This design was run with a modified .lib file in place of the original IHP SG13G2 PDK's. Gate delays, capacitances and power were changed (see the excerpt below), so these are not the results of the original IHP SG13G2. The PDK's .lef, .gds and wire RC files are unchanged.

==> src/rtl/pmt_count_buffer.sv <==
// pmt_count_buffer: buffers PMT count readings together with a snapshot of the
// laser-lock error flags. On a sequencer send request, the buffered readings
// are drained as a 5-byte-per-record stream, and the block then holds a level
// acknowledge until the request drops.
module pmt_count_buffer #(
  parameter int DEPTH  = 64,
  parameter int ADDR_W = 6
) (
  input  logic              iCLOCK,
  input  logic              iRESET,
  input  logic              iCountReady,
  input  logic [31:0]       iCountData,
  input  logic [15:0]       iErrorSignal,
  input  logic              iSendData,
  output logic              oFinishedSendingData,
  output logic [7:0]        oTxData,
  output logic              oTxValid,
  input  logic              iTxReady,
  output logic [ADDR_W:0]   oFill,
  output logic              oOverflow
);

  typedef enum logic [1:0] {IDLE, LOAD, SHIFT, DONE} state_t;

  state_t            state, stateNext;
  logic [35:0]       mem [DEPTH];
  logic [ADDR_W-1:0] wrPtr, rdPtr;
  logic [ADDR_W:0]   remaining;
  logic [39:0]       shiftReg;
  logic [2:0]        byteIdx;

  logic wrEn, popEn, xfer, lastByte, full;
  logic txValidNext, finishedNext;

  // Only the four lock flags are kept; the upper error bits are ignored.
  logic unusedErrBits;
  assign unusedErrBits = ^iErrorSignal[15:4];

  assign full     = (oFill == (ADDR_W+1)'(DEPTH));
  assign wrEn     = iCountReady && !full;
  assign xfer     = oTxValid && iTxReady;
  assign lastByte = (byteIdx == 3'd4);

  // State register.
  always_ff @(posedge iCLOCK) begin
    if (iRESET) state <= IDLE;
    else        state <= stateNext;
  end

  // Next-state logic for the drain sequence.
  always_comb begin
    stateNext = state;
    case (state)
      IDLE:  if (iSendData) stateNext = LOAD;
      LOAD:  stateNext = (remaining == '0) ? DONE : SHIFT;
      SHIFT: if (xfer && lastByte) stateNext = LOAD;
      DONE:  if (!iSendData) stateNext = IDLE;
      default: stateNext = IDLE;
    endcase
  end

  // Output decode: pop strobe and next values of the registered outputs.
  always_comb begin
    popEn        = (state == LOAD) && (remaining != '0);
    txValidNext  = (stateNext == SHIFT);
    finishedNext = (stateNext == DONE);
  end

  // Record storage; the pointer discipline keeps reads and writes apart.
  always_ff @(posedge iCLOCK) begin
    if (wrEn) mem[wrPtr] <= {iErrorSignal[3:0], iCountData};
  end

  // Pointers, fill level and sticky overflow.
  always_ff @(posedge iCLOCK) begin
    if (iRESET) begin
      wrPtr     <= '0;
      rdPtr     <= '0;
      oFill     <= '0;
      oOverflow <= 1'b0;
    end else begin
      if (wrEn) wrPtr <= wrPtr + 1'b1;
      if (popEn) rdPtr <= rdPtr + 1'b1;
      if (iCountReady && full) oOverflow <= 1'b1;
      case ({wrEn, popEn})
        2'b10:   oFill <= oFill + 1'b1;
        2'b01:   oFill <= oFill - 1'b1;
        default: oFill <= oFill;
      endcase
    end
  end

  // Burst length is frozen at request time so late writes wait for the next burst.
  always_ff @(posedge iCLOCK) begin
    if (iRESET)                          remaining <= '0;
    else if (state == IDLE && iSendData) remaining <= oFill;
    else if (popEn)                      remaining <= remaining - 1'b1;
  end

  // Byte serialiser: oTxData always shows the current byte; the shift register
  // holds the record with the next byte sitting just below the top.
  always_ff @(posedge iCLOCK) begin
    if (iRESET) begin
      shiftReg             <= '0;
      byteIdx              <= '0;
      oTxData              <= '0;
      oTxValid             <= 1'b0;
      oFinishedSendingData <= 1'b0;
    end else begin
      oTxValid             <= txValidNext;
      oFinishedSendingData <= finishedNext;
      if (popEn) begin
        shiftReg <= {mem[rdPtr][31:0], 4'b0000, mem[rdPtr][35:32]};
        oTxData  <= mem[rdPtr][31:24];
        byteIdx  <= '0;
      end else if (state == SHIFT && xfer) begin
        shiftReg <= {shiftReg[31:0], 8'h00};
        byteIdx  <= byteIdx + 3'd1;
        if (!lastByte) oTxData <= shiftReg[31:24];
      end
    end
  end

endmodule

==> config.mk <==
export PLATFORM = ihp-sg13g2
export DESIGN_NAME = pmt_count_buffer
export DESIGN_NICKNAME = d
export VERILOG_FILES = /design/src/rtl/pmt_count_buffer.sv
export SDC_FILE = /design/constraint.sdc
export NUM_CORES = 2
export LEC_CHECK = 0
export CAP_MARGIN = 25
export CORE_ASPECT_RATIO = 0.5
export CORE_UTILIZATION = 25
export CTS_CLUSTER_DIAMETER = 60
export DETAILED_ROUTE_END_ITERATION = 16
export DONT_BUFFER_PORTS = 1
export GPL_TIMING_DRIVEN = 0
export LIB_FILES = /design/modified/sg13g2_stdcell_typ_1p20V_25C.lib
export PLACE_DENSITY = 0.5
export SLEW_MARGIN = 10
export SYNTH_ARGS = -nofsm -noshare
export SYNTH_HDL_FRONTEND = slang
export SYNTH_SLANG_ARGS = --single-unit
==> constraint.sdc <==
create_clock -name iCLOCK -period 4 [get_ports iCLOCK]
set_input_delay 0 -clock iCLOCK [delete_from_list [all_inputs] [get_ports iCLOCK]]
set_output_delay 0 -clock iCLOCK [all_outputs]
set_load 0.03 [all_outputs]
==> ihp-sg13g2_excerpts/config.mk <==
# From ihp-sg13g2/config.mk (excerpt)
# The design's config.mk overrides what is set with ?=.
export DONT_USE_CELLS += \
sg13g2_lgcp_1 \
sg13g2_sighold \
sg13g2_slgcp_1 \
sg13g2_dfrbp_2
export CORE_MARGIN ?= 17.5
export PLACE_DENSITY ?= 0.65
export MIN_ROUTING_LAYER    ?= Metal2
export MAX_ROUTING_LAYER    ?= Metal5
==> ihp-sg13g2_excerpts/tech.lef <==
# From ihp-sg13g2/lef/sg13g2_tech.lef (excerpt)
LAYER Metal1
  TYPE ROUTING ;
  DIRECTION HORIZONTAL ;
  PITCH 0.42 ;
  WIDTH 0.16 ;
END Metal1
LAYER Metal2
  TYPE ROUTING ;
  DIRECTION VERTICAL ;
  PITCH 0.48 ;
  WIDTH 0.20 ;
END Metal2
LAYER Metal3
  TYPE ROUTING ;
  DIRECTION HORIZONTAL ;
  PITCH 0.42 ;
  WIDTH 0.20 ;
END Metal3
LAYER Metal4
  TYPE ROUTING ;
  DIRECTION VERTICAL ;
  PITCH 0.48 ;
  WIDTH 0.20 ;
END Metal4
LAYER Metal5
  TYPE ROUTING ;
  DIRECTION HORIZONTAL ;
  PITCH 0.42 ;
  WIDTH 0.20 ;
END Metal5
# From ihp-sg13g2/lef/sg13g2_stdcell.lef (excerpt)
SITE CoreSite
  CLASS CORE ;
  SIZE 0.48 BY 3.78 ;
END CoreSite
==> ihp-sg13g2_excerpts/setRC.tcl <==
# From ihp-sg13g2/setRC.tcl (excerpt)
# Resistance in kohm and capacitance in pF, per um of wire. Final timing uses extracted values instead.
set_layer_rc -layer Metal2 -resistance 2.53519E-03 -capacitance 1.69121E-04
set_layer_rc -layer Metal3 -resistance 1.54329E-03 -capacitance 1.82832E-04
set_layer_rc -layer Metal4 -resistance 6.31424E-04 -capacitance 1.66454E-04
set_layer_rc -layer Metal5 -resistance 6.84051E-04 -capacitance 8.57431E-05
set_wire_rc -signal -resistance 2.07259E-03 -capacitance 1.73072E-04
set_wire_rc -clock -resistance 2.48603E-03 -capacitance 1.44812E-04
==> ihp-sg13g2_excerpts/modified/cells.lib <==
/* modified .lib (not the original values) */
/* Excerpt of the modified library that the flow read. Cells: for some kinds of gate, the type with
   the most instances after synthesis. It also covers part of the worst setup path after synthesis.
   Delay tables are given for some arcs of that path, cut to the rows and columns near its slews and
   loads. Where several tables fit an arc's edges, the slowest sets its delay; tables that set no
   delay on this path are left out. The other tables are samples, cut to their first index points.
   Everything else is left out. */
/* /design/modified/sg13g2_stdcell_typ_1p20V_25C.lib (modified) */
library (sg13g2_stdcell_typ_1p20V_25C) {
  delay_model : table_lookup;
  capacitive_load_unit (1,pf);
  leakage_power_unit : "1pW";
  time_unit : "1ns";
  voltage_unit : "1V";
  nom_voltage : 1.2;
  power_lut_template (POWER_7x7ds1) {
    variable_1 : input_transition_time;
    variable_2 : total_output_net_capacitance;
  }
  lu_table_template (TIMING_DELAY_7x7ds1) {
    variable_1 : input_net_transition;
    variable_2 : total_output_net_capacitance;
  }
  power_lut_template (passive_POWER_7x1ds1) {
    variable_1 : input_transition_time;
  }
  cell (sg13g2_a21oi_1) {
    area : 9.072;
    cell_leakage_power : 88.1473;
    pin (Y) {
      direction : "output";
      function : "!((A1*A2)+B1)";
      max_capacitance : 0.3;
      timing () {
        related_pin : "A1";
        timing_sense : negative_unate;
        timing_type : combinational;
        cell_rise (TIMING_DELAY_7x7ds1) {
          index_1 ("0.0186, 0.0966");
          index_2 ("0.001, 0.0234");
          values ( \
            "0.0440956, 0.167981", \
            "0.0682889, 0.198492" \
          );
        }
      }
    }
    pin (A1) {
      direction : "input";
      capacitance : 0.00241114;
    }
    pin (A2) {
      direction : "input";
      capacitance : 0.00243959;
    }
    pin (B1) {
      direction : "input";
      capacitance : 0.00230263;
    }
  }
  cell (sg13g2_and2_1) {
    area : 9.072;
    cell_leakage_power : 79.8138;
    pin (X) {
      direction : "output";
      function : "(A*B)";
      max_capacitance : 0.3;
    }
    pin (A) {
      direction : "input";
      capacitance : 0.00221203;
    }
    pin (B) {
      direction : "input";
      capacitance : 0.00220642;
    }
  }
  cell (sg13g2_and2_2) {
    area : 10.8864;
    pin (X) {
      direction : "output";
      function : "(A*B)";
      max_capacitance : 0.6;
      timing () {
        related_pin : "A";
        timing_sense : positive_unate;
        timing_type : combinational;
        cell_rise (TIMING_DELAY_7x7ds1) {
          index_1 ("0.0186, 0.0966");
          index_2 ("0.001, 0.0468");
          values ( \
            "0.0730518, 0.142317", \
            "0.105413, 0.175428" \
          );
        }
      }
    }
    pin (A) {
      direction : "input";
      capacitance : 0.00220862;
    }
    pin (B) {
      direction : "input";
      capacitance : 0.0022213;
    }
  }
  cell (sg13g2_buf_1) {
    area : 7.2576;
    cell_leakage_power : 82.7377;
    pin (X) {
      direction : "output";
      function : "A";
      max_capacitance : 0.3;
      internal_power () {
        related_pin : "A";
        rise_power (POWER_7x7ds1) {
          index_1 ("0.0186, 0.0966, 0.174");
          index_2 ("0.001, 0.0234");
          values ( \
            "0.00382866, 0.00410336", \
            "0.00364684, 0.003872", \
            "0.0036723, 0.00383747" \
          );
        }
      }
    }
    pin (A) {
      direction : "input";
      capacitance : 0.002535;
    }
  }
  cell (sg13g2_buf_8) {
    area : 23.5872;
    pin (X) {
      direction : "output";
      function : "A";
      max_capacitance : 2.4;
      timing () {
        related_pin : "A";
        timing_sense : positive_unate;
        timing_type : combinational;
        cell_rise (TIMING_DELAY_7x7ds1) {
          index_1 ("0.0186, 0.0966, 0.174, 0.3294");
          index_2 ("0.001, 0.1872, 0.312");
          values ( \
            "0.0608987, 0.140295, 0.18811", \
            "0.10211, 0.182788, 0.23044", \
            "0.128921, 0.211739, 0.259289", \
            "0.16769, 0.255373, 0.302538" \
          );
        }
      }
    }
    pin (A) {
      direction : "input";
      capacitance : 0.00959367;
    }
  }
  cell (sg13g2_dfrbpq_1) {
    area : 48.9888;
    cell_leakage_power : 239.943;
    pin (Q) {
      direction : "output";
      function : "IQ";
      max_capacitance : 0.3;
      timing () {
        related_pin : "CLK";
        timing_sense : non_unate;
        timing_type : rising_edge;
        cell_rise (TIMING_DELAY_7x7ds1) {
          index_1 ("0.0186, 0.0966");
          index_2 ("0.039, 0.0648");
          values ( \
            "0.18541, 0.235719", \
            "0.212194, 0.262252" \
          );
        }
      }
    }
    pin (CLK) {
      direction : "input";
      capacitance : 0.00216035;
      internal_power () {
        rise_power (passive_POWER_7x1ds1) {
          index_1 ("0.0186, 0.0966");
          values ( \
            "0.00927931, 0.00895482" \
          );
        }
      }
    }
    pin (D) {
      direction : "input";
      capacitance : 0.0011073;
    }
    pin (RESET_B) {
      direction : "input";
      capacitance : 0.00396759;
    }
    ff (IQ,IQN) {
      clear : "RESET_B'";
      clocked_on : "CLK";
      next_state : "D";
    }
  }
  cell (sg13g2_inv_1) {
    area : 5.4432;
    cell_leakage_power : 40.9521;
    pin (Y) {
      direction : "output";
      function : "!(A)";
      max_capacitance : 0.3;
      timing () {
        related_pin : "A";
        timing_sense : negative_unate;
        timing_type : combinational;
        cell_rise (TIMING_DELAY_7x7ds1) {
          index_1 ("0.0186, 0.0966");
          index_2 ("0.001, 0.0234");
          values ( \
            "0.0141896, 0.0585789", \
            "0.027485, 0.0878915" \
          );
        }
      }
    }
    pin (A) {
      direction : "input";
      capacitance : 0.00209324;
    }
  }
  cell (sg13g2_mux2_1) {
    area : 18.144;
    cell_leakage_power : 135.486;
    pin (X) {
      direction : "output";
      function : "(!S*A0)+(S*A1)";
      max_capacitance : 0.3;
      timing () {
        related_pin : "S";
        timing_sense : negative_unate;
        timing_type : combinational;
        when : "(A0 * !A1)";
        cell_fall (TIMING_DELAY_7x7ds1) {
          index_1 ("0.0186, 0.0966");
          index_2 ("0.001, 0.0234");
          values ( \
            "0.103955, 0.153513", \
            "0.128994, 0.178498" \
          );
        }
      }
      internal_power () {
        related_pin : "S";
        rise_power (POWER_7x7ds1) {
          index_1 ("0.0186, 0.0966, 0.174");
          index_2 ("0.001, 0.0234, 0.039");
          values ( \
            "0.00753372, 0.00784962, 0.00787244", \
            "0.00745791, 0.00775779, 0.00780626", \
            "0.00743201, 0.00767313, 0.00772425" \
          );
        }
      }
    }
    pin (A0) {
      direction : "input";
      capacitance : 0.00300299;
    }
    pin (A1) {
      direction : "input";
      capacitance : 0.00311538;
    }
    pin (S) {
      direction : "input";
      capacitance : 0.00545433;
    }
  }
  cell (sg13g2_nand2_1) {
    area : 7.2576;
    cell_leakage_power : 70.6837;
    pin (Y) {
      direction : "output";
      function : "!(A*B)";
      max_capacitance : 0.3;
    }
    pin (A) {
      direction : "input";
      capacitance : 0.00282821;
    }
    pin (B) {
      direction : "input";
      capacitance : 0.00291856;
    }
  }
  cell (sg13g2_nand3_1) {
    area : 9.072;
    pin (Y) {
      direction : "output";
      function : "!(A*B*C)";
      max_capacitance : 0.3;
      timing () {
        related_pin : "B";
        timing_sense : negative_unate;
        timing_type : combinational;
        cell_rise (TIMING_DELAY_7x7ds1) {
          index_1 ("0.0186, 0.0966");
          index_2 ("0.001, 0.0234, 0.039");
          values ( \
            "0.0224483, 0.0707524, 0.103681", \
            "0.0433557, 0.103681, 0.137499" \
          );
        }
      }
    }
    pin (A) {
      direction : "input";
      capacitance : 0.00282217;
    }
    pin (B) {
      direction : "input";
      capacitance : 0.0029493;
    }
    pin (C) {
      direction : "input";
      capacitance : 0.00291959;
    }
  }
  cell (sg13g2_nor2_1) {
    area : 7.2576;
    cell_leakage_power : 38.974;
    pin (Y) {
      direction : "output";
      function : "!(A+B)";
      max_capacitance : 0.3;
    }
    pin (A) {
      direction : "input";
      capacitance : 0.00297987;
    }
    pin (B) {
      direction : "input";
      capacitance : 0.00286068;
    }
  }
  cell (sg13g2_nor3_2) {
    area : 16.3296;
    pin (Y) {
      direction : "output";
      function : "!(A+B+C)";
      max_capacitance : 0.6;
      timing () {
        related_pin : "C";
        timing_sense : negative_unate;
        timing_type : combinational;
        cell_rise (TIMING_DELAY_7x7ds1) {
          index_1 ("0.0186, 0.0966, 0.174");
          index_2 ("0.001, 0.0468");
          values ( \
            "0.0620392, 0.339725", \
            "0.0931667, 0.379004", \
            "0.11228, 0.42002" \
          );
        }
      }
    }
    pin (A) {
      direction : "input";
      capacitance : 0.0056445;
    }
    pin (B) {
      direction : "input";
      capacitance : 0.00563676;
    }
    pin (C) {
      direction : "input";
      capacitance : 0.00546041;
    }
  }
  cell (sg13g2_o21ai_1) {
    area : 9.072;
    cell_leakage_power : 101.312;
    pin (Y) {
      direction : "output";
      function : "!((A1+A2)*B1)";
      max_capacitance : 0.3;
      timing () {
        related_pin : "A1";
        timing_sense : negative_unate;
        timing_type : combinational;
        cell_rise (TIMING_DELAY_7x7ds1) {
          index_1 ("0.0186, 0.0966, 0.174");
          index_2 ("0.001, 0.0234, 0.039");
          values ( \
            "0.0802098, 0.268352, 0.397181", \
            "0.114418, 0.307238, 0.436406", \
            "0.136661, 0.340518, 0.470159" \
          );
        }
      }
    }
    pin (A1) {
      direction : "input";
      capacitance : 0.00306811;
    }
    pin (A2) {
      direction : "input";
      capacitance : 0.00303995;
    }
    pin (B1) {
      direction : "input";
      capacitance : 0.00292076;
    }
  }
  cell (sg13g2_or2_1) {
    area : 9.072;
    cell_leakage_power : 64.3412;
    pin (X) {
      direction : "output";
      function : "(A+B)";
      max_capacitance : 0.3;
      timing () {
        related_pin : "A";
        timing_sense : positive_unate;
        timing_type : combinational;
        cell_rise (TIMING_DELAY_7x7ds1) {
          index_1 ("0.0186, 0.0966");
          index_2 ("0.001, 0.0234, 0.039");
          values ( \
            "0.0682037, 0.148033, 0.200587", \
            "0.113172, 0.193634, 0.246252" \
          );
        }
      }
    }
    pin (A) {
      direction : "input";
      capacitance : 0.00261688;
    }
    pin (B) {
      direction : "input";
      capacitance : 0.00243495;
    }
  }
  cell (sg13g2_tiehi) {
    area : 7.2576;
    cell_leakage_power : 42.3883;
    pin (L_HI) {
      direction : "output";
      function : "1";
    }
  }
  cell (sg13g2_xnor2_1) {
    area : 14.5152;
    cell_leakage_power : 124.651;
    pin (Y) {
      direction : "output";
      function : "!(A^B)";
      max_capacitance : 0.3;
      timing () {
        related_pin : "A";
        timing_sense : non_unate;
        timing_type : combinational;
        cell_rise (TIMING_DELAY_7x7ds1) {
          index_1 ("0.0186, 0.0966, 0.174");
          index_2 ("0.001, 0.0234, 0.039");
          values ( \
            "0.0435169, 0.149132, 0.221078", \
            "0.0655502, 0.174866, 0.247103", \
            "0.0792378, 0.197094, 0.269954" \
          );
        }
      }
    }
    pin (A) {
      direction : "input";
      capacitance : 0.00449743;
    }
    pin (B) {
      direction : "input";
      capacitance : 0.00407065;
    }
  }
}
(results with the modified .lib)
# Word-level counts from Yosys, hierarchy flattened
# Memories as Yosys holds them, arrays and structs flattened. A register that Yosys moved wholly into a read port is not among the register bits.
# Index checks and enable logic that the tools add are counted.
classes:
  addsub: 6
  eq_ne: 10
  muxes: 17
  n_reduce_logical: 16
ops:
  columns: ["operator", "count"]
  rows:
  - ["2-to-1 mux 32 bit", 2]
  - ["2-to-1 mux 8 bit", 3]
  - ["2-to-1 mux 7 bit", 2]
  - ["one-hot mux 7 bit (2 select lines)", 1]
  - ["subtractor 7 x 1 -> 7 bit (second input constant)", 2]
  - ["adder 6 x 1 -> 6 bit (second input constant)", 2]
  - ["2-to-1 mux 6 bit", 2]
  - ["equality test 2 bit (second input constant)", 5]
  - ["one-hot mux 2 bit (4 select lines)", 1]
  - ["adder 7 x 1 -> 7 bit (second input constant)", 1]
  - ["equality test 7 bit (second input constant)", 1]
  - ["logical AND 1 bit", 7]
  - ["logical NOT 7 bit", 1]
  - ["nonzero test 7 bit", 1]
  - ["2-to-1 mux 2 bit", 3]
  - ["nonzero test 2 bit", 3]
  - ["equality test 2 x 1 -> 1 bit (second input constant)", 2]
  - ["adder 3 x 1 -> 3 bit (second input constant)", 1]
  - ["equality test 3 bit (second input constant)", 1]
  - ["2-to-1 mux 1 bit", 3]
  - ["logical NOT 2 bit", 1]
  - ["inequality test 2 bit (second input constant)", 1]
  - ["AND reduction 2 bit", 1]
  - ["OR reduction 2 bit", 1]
  - ["logical NOT 1 bit", 1]
totals:
  register_bits: 70
  mem_bits_rw: 2304
  input_bits: 53
  output_inout_bits: 18
  word_cells: 61
  memories: 1
memory_table:
  columns: ["memory", "words", "word_bits", "read_ports", "rd_clocked_by_memory_dff", "write_ports", "line", "source"]
  rows:
  - ["mem", 64, 36, 1, 1, 1, "26", "logic [35:0] mem [DEPTH];"]

# Logic depth before layout (Yosys ltp)
depth:
  word_depth: 5
  mapped_depth: 12
  ltp_nobuf: 6

# Least setup slack after synthesis
# Ideal clock, no wire load.
synth_path:
  path_kind: "reg-to-reg"
  from: "register oFill[0]"
  to: "memory mem[7][10]"
  setup_time_ns: 0.084
  t_arrival_ns: 1.416
  t_required_ns: 3.916
  setup_slack_ns: 2.500
  stages_incl_launch_ff: 13
  n_path_buf: 6
  period_less_slack_ns: 1.500
  path_cell_list: "dfrbpq_1 -> buf_16 -> nor4_2 -> nand3_1 -> buf_4 -> and2_2 -> buf_8 -> nand4_1 -> buf_8 -> nor3_2 -> buf_8 -> buf_16 -> mux2_1"
synth_between:
  elab_chain_len: 5
synth_rtl:
  columns: ["item", "line", "source"]
  rows:
  - ["start: declaration", "19", "output logic [ADDR_W:0] oFill,"]
  - ["start signal: assignment", "86", "2'b10: oFill <= oFill + 1'b1;"]
  - ["start signal: assignment", "87", "2'b01: oFill <= oFill - 1'b1;"]
  - ["start signal: assignment", "88", "default: oFill <= oFill;"]
  - ["equality test 7 bit", "39", "assign full = (oFill == (ADDR_W+1)'(DEPTH));"]
  - ["logical NOT 1 bit", "40", "assign wrEn = iCountReady && !full;"]
  - ["logical AND 1 bit", "40", null]
  - ["2-to-1 mux 1 bit", "71", "if (wrEn) mem[wrPtr] <= {iErrorSignal[3:0], iCountData};"]
  - ["2-to-1 mux 1 bit (not written as such)", "71", null]
  - ["end: declaration", "26", null]
# No other way between the ends.

# Use of the excerpt's cells after synthesis
synth_cells_by_type:
  columns: ["cell", "count", "total_area_um2"]
  rows:
  - ["mux2_1", 2457, 44579.8]
  - ["dfrbpq_1", 2380, 116593.3]
  - ["buf_1", 293, 2126.5]
  - ["o21ai_1", 100, 907.2]
  - ["nand2_1", 89, 645.9]
  - ["nor2_1", 84, 609.6]
  - ["a21oi_1", 69, 626.0]
  - ["buf_8", 52, 1226.5]
  - ["nand3_1", 49, 444.5]
  - ["and2_1", 41, 372.0]
  - ["inv_1", 26, 141.5]
  - ["xnor2_1", 12, 174.2]
  - ["or2_1", 6, 54.4]
  - ["nor3_2", 2, 32.7]
  - ["and2_2", 1, 10.9]
  - ["tiehi", 1, 7.3]
  - ["other types (22)", 1384, 39199.7]
  - ["all cells", 7046, 207752.1]

# Slew, load and delay along the worst setup path after synthesis
# Ideal clock, no wire load.
synth_path_start:
  path_kind: "reg-to-reg"
  launch_clock_arrival_ns: 0.0000
synth_path_arcs:
  columns: ["cell", "arc", "edge_in_out", "in_slew_ns", "load_pF", "arc_delay_ns"]
  rows:
  - ["dfrbpq_1", "CLK->Q", "rise->rise", 0.0000, 0.0494, 0.1994]
  - ["buf_16", "A->X", "rise->rise", 0.1452, 0.0268, 0.1245]
  - ["nor4_2", "A->Y", "rise->fall", 0.0292, 0.0100, 0.0586]
  - ["nand3_1", "B->Y", "fall->rise", 0.0493, 0.0043, 0.0385]
  - ["buf_4", "A->X", "rise->rise", 0.0324, 0.0211, 0.1033]
  - ["and2_2", "A->X", "rise->rise", 0.0422, 0.0098, 0.0961]
  - ["buf_8", "A->X", "rise->rise", 0.0354, 0.0175, 0.0768]
  - ["nand4_1", "D->Y", "rise->fall", 0.0252, 0.0094, 0.1157]
  - ["buf_8", "A->X", "fall->fall", 0.1075, 0.0249, 0.1224]
  - ["nor3_2", "C->Y", "fall->rise", 0.0305, 0.0098, 0.1201]
  - ["buf_8", "A->X", "rise->rise", 0.1324, 0.0913, 0.1541]
  - ["buf_16", "A->X", "rise->rise", 0.0671, 0.0550, 0.0983]
  - ["mux2_1", "S->X", "rise->fall", 0.0323, 0.0011, 0.1086]
synth_path_end:
  t_arrival_ns: 1.4165
  t_required_ns: 3.9165
  setup_slack_ns: 2.5000

(results with the modified .lib)
==> summary.txt <==
Power
  – Leakage: 27,100 nW
  – Max VDD drop: 3.88 mV
  – Pwr dens: 215 nW/um2

Layout
  – Area delta synth->final: 24.1%
  – Util after Layout: 31.1%
  – Multi-input gate area: 75,500 um2
  – Sequential Area: 117,000 um2
  – Share of layout cells above drive strength 1: 12.1%
  – Nets@finish: 10,800
  – Filler cell count: 51,600

CTS
  – CTS HTree Levels: 6
  – Num CTS Buffers: 414
  – Maximum clock insertion buffer count: 4
  – Postcts setup bufs: 0
  – Clock tree from TritonCTS: done
  – Root buffer cell: buf_16
  – Clock Latency Late Sink: 0.55 ns
  – CTS sink count: 2,380
  – Clock Pin Slew Worst Setup and Hold Paths: 0.03 ns

Timing
  – Max frequency: 250 MHz
  – Final critical-path share of the clock period: 99.9%
  – RSZ-0062 raised after global routing: false
  – Post-layout minimum cycle time: 4.00 ns
  – Setup ws final: 0.00328 ns
  – Final setup vio count: 0
  – Slew at the pin closest to its max-slew limit: 1.15 ns
  – Number of hold violations in the final report: 0
  – Pins over their fanout limit: 3
  – Normalized max-slew margin: 54.3%
  – Slew Viols, Final: 0
  – Clock skew: 0.0242 ns

Global route
  – Vias in the first global route: 74,800
  – First-pass GRT wire length: 1,010,000 um
  – Total congestion overflow: 0
  – Largest net degree at the start of global routing: 9
  – Antenna violations before repair: 42
  – GRT Total Usage: 11.3%

Synthesis
  – Register bit total from synthesis: 2,380
  – Post-Synthesis Cells: 7,046
  – Synth area leaders: dfrbpq_1 56%, mux2_1 21%, mux4_1 11%
  – Post-synthesis sequential area ratio: 56.1%
  – Post-synth top flop: dfrbpq_1
  – Biggest area consumer among synthesized cells: dfrbpq_1
  – Most common cell in the netlist: mux2_1
  – Syn. warnings: 1
  – Syn avg cell area: 29.5 um2
  – Post-Syn Area: 208,000 um2
  – Share of the synthesized area in the top cell type: 56.1%
  – Yosys cell types: 38
  – Commonest cells post-synth: 2,457 x mux2_1, 2,380 x dfrbpq_1, 616 x mux4_1, 293 x buf_1, 202 x buf_16

Run status
  – Violated checks: fanout limit
  – Status: complete, but fails checks

Route
  – Via count: 74,700
  – Top Layer Used: Metal5
  – Total Routed Length: 820,000 um
  – DRT Metal2 WL: 362,000 um
  – Metal4 wire len: 47,800 um
  – Routed Antenna Nets: 0
  – Metal3 routed WL: 397,000 um
  – DR WL/cell: 74.6 um
  – Vias per std cell: 6.80
  – Initial DRC count: 7,219
  – First-pass DRT Iterations: 6
  – Post-route DRC: 0

Setup path
  – Worst reg2reg setup slack: 0.003 ns
  – Worst endpoint required time: 4.43 ns
  – Worst setup EP type: register
  – Critical path arrival: 4.43 ns
  – Startpoint Class: register
  – Crit path kind: register to register
  – Max FO, Critical Path: 8

Placed design
  – Gpl congestion: 0.501
  – DP Worst Slack: -1.56 ns
  – I/O Buffers: 0
  – Hpwl dp: 673,000 um

Floorplanning
  – Die width: 1320 um
  – Core ar.: 828,000 um2
  – Die area: 900,000 um2
  – # rows: 170
  – Well Taps: 0
  – Starting density of the core: 25.1%
  – I/O Pins: 71
  – Die Y: 680 um

Worst hold path
  – Hold Path Class: input pin to register

Flow run
  – Max-capacitance violation count: 0
stage by stage:
stage	cells	power [W]	TNS, ns	instance area (um2)	hold slack (ns)
2_1_floorplan	9425	0.0316	0	225000	0.0870
3_3_place_gp	9425	0.0343	0	225000	0.102
3_5_place_dp	10300	0.0350	-22.05	234000	0.0978
4_1_cts	11000	0.0548	0	258000	0.0176
5_1_grt	11000	0.0562	0	258000	0.0250
6_report	11000	0.0553	0	258000	0.210
registers in the layout (all words and copies together), names as in the netlist, 3 cells and up, named ones only:
signal	cells
byteIdx	3
shiftReg	28
remaining	7
wrPtr	6
rdPtr	6
oTxData	8
oFill	7
mem	2304
layer usage:
layer	GRT usage, %	vias up
Metal5	0.562	-
Metal4	1.29	267
Metal3	20.1	3050
Metal2	23.5	37500
Metal1	-	33900
kinds of logic after synthesis:
| group | after synthesis | synth area share, % |
|---|---|---|
| AO/OA/AOI/OAI | 279 | 1.40 |
| AND/OR/NAND/NOR | 469 | 2.02 |
| XOR/XNOR | 21 | 0.147 |
| multiplexers | 3073 | 32.8 |
| buffers and inverters | 823 | 7.56 |
| flip-flops | 2380 | 56.1 |
| other | 1 | 0.00349 |
final cells by class:
| cell class | count | area share [%] |
|---|---|---|
| Timing Repair Buffer | 932 | 3.91 |
| Clock buffer | 523 | 8.48 |
| Antenna cell | 17 | 0.0359 |
| Tie cell | 2380 | 6.70 |
| Inverter | 26 | 0.0549 |
| Multi-Input combinational cell | 3842 | 29.3 |
| Buffer | 797 | 6.04 |
| Sequential cell | 2380 | 45.2 |
| Clock inverter | 96 | 0.277 |
worst max-delay path: stages (launching register included):
cell,delay [ns]
dfrbpq_1,0.12
buf_4,0.13
buf_2,0.30
inv_1,0.05
buf_2,0.16
buf_2,0.28
buf_1,0.63
buf_8,0.31
buf_1,0.40
buf_1,0.77
nand3_1,0.31
a21oi_1,0.25
a221oi_1,0.14
path summary, 6_finish.rpt:
check            startpoint           end  cells after the start
max reg2reg        register  shiftReg[25]                     12
min reg2reg      mem[63][5]    mem[63][5]                      1
max                register  shiftReg[25]                     12
min          iCountData[12]   mem[63][12]                      3
power by group:
part	internal (W)	switching, W
Clock	0.0117	0.00854
Sequential	0.0282	0.000471
Combinational	0.00218	0.00416
Total	0.0421	0.0132
placed cells by master (no fill, tap or decap), types with 6 or more instances in the layout:
| cell type | n |
|---|---|
| a21oi_1 | 69 |
| buf_4 | 194 |
| nand2_1 | 89 |
| inv_4 | 33 |
| nor2_1 | 83 |
| or2_1 | 6 |
| mux2_1 | 2457 |
| nor2b_1 | 25 |
| xor2_1 | 9 |
| buf_1 | 965 |
| buf_16 | 659 |
| inv_1 | 88 |
| nor2_2 | 28 |
| mux4_1 | 616 |
| nand4_1 | 17 |
| nand2_2 | 33 |
| dfrbpq_1 | 2380 |
| nand3_1 | 49 |
| antennanp | 17 |
| nor3_1 | 19 |
| and3_1 | 6 |
| dlygate4sd3_1 | 60 |
| buf_8 | 235 |
| a21o_1 | 10 |
| o21ai_1 | 100 |
| nand2b_1 | 55 |
| and2_1 | 41 |
| buf_2 | 139 |
| a22oi_1 | 58 |
| tiehi | 2380 |
| a221oi_1 | 42 |
| xnor2_1 | 12 |
what timing repair did:
action | 4_1_cts | 5_1_grt
endpoints found under the setup margin | 33 | 12
pin swaps | 0 | 0
gates resized for setup | 38 | 4
hold endpoints to repair | 446 | 0
hold buffers | 60 | 0
cloned | 0 | 0
(Power assumes the default switching activity.)
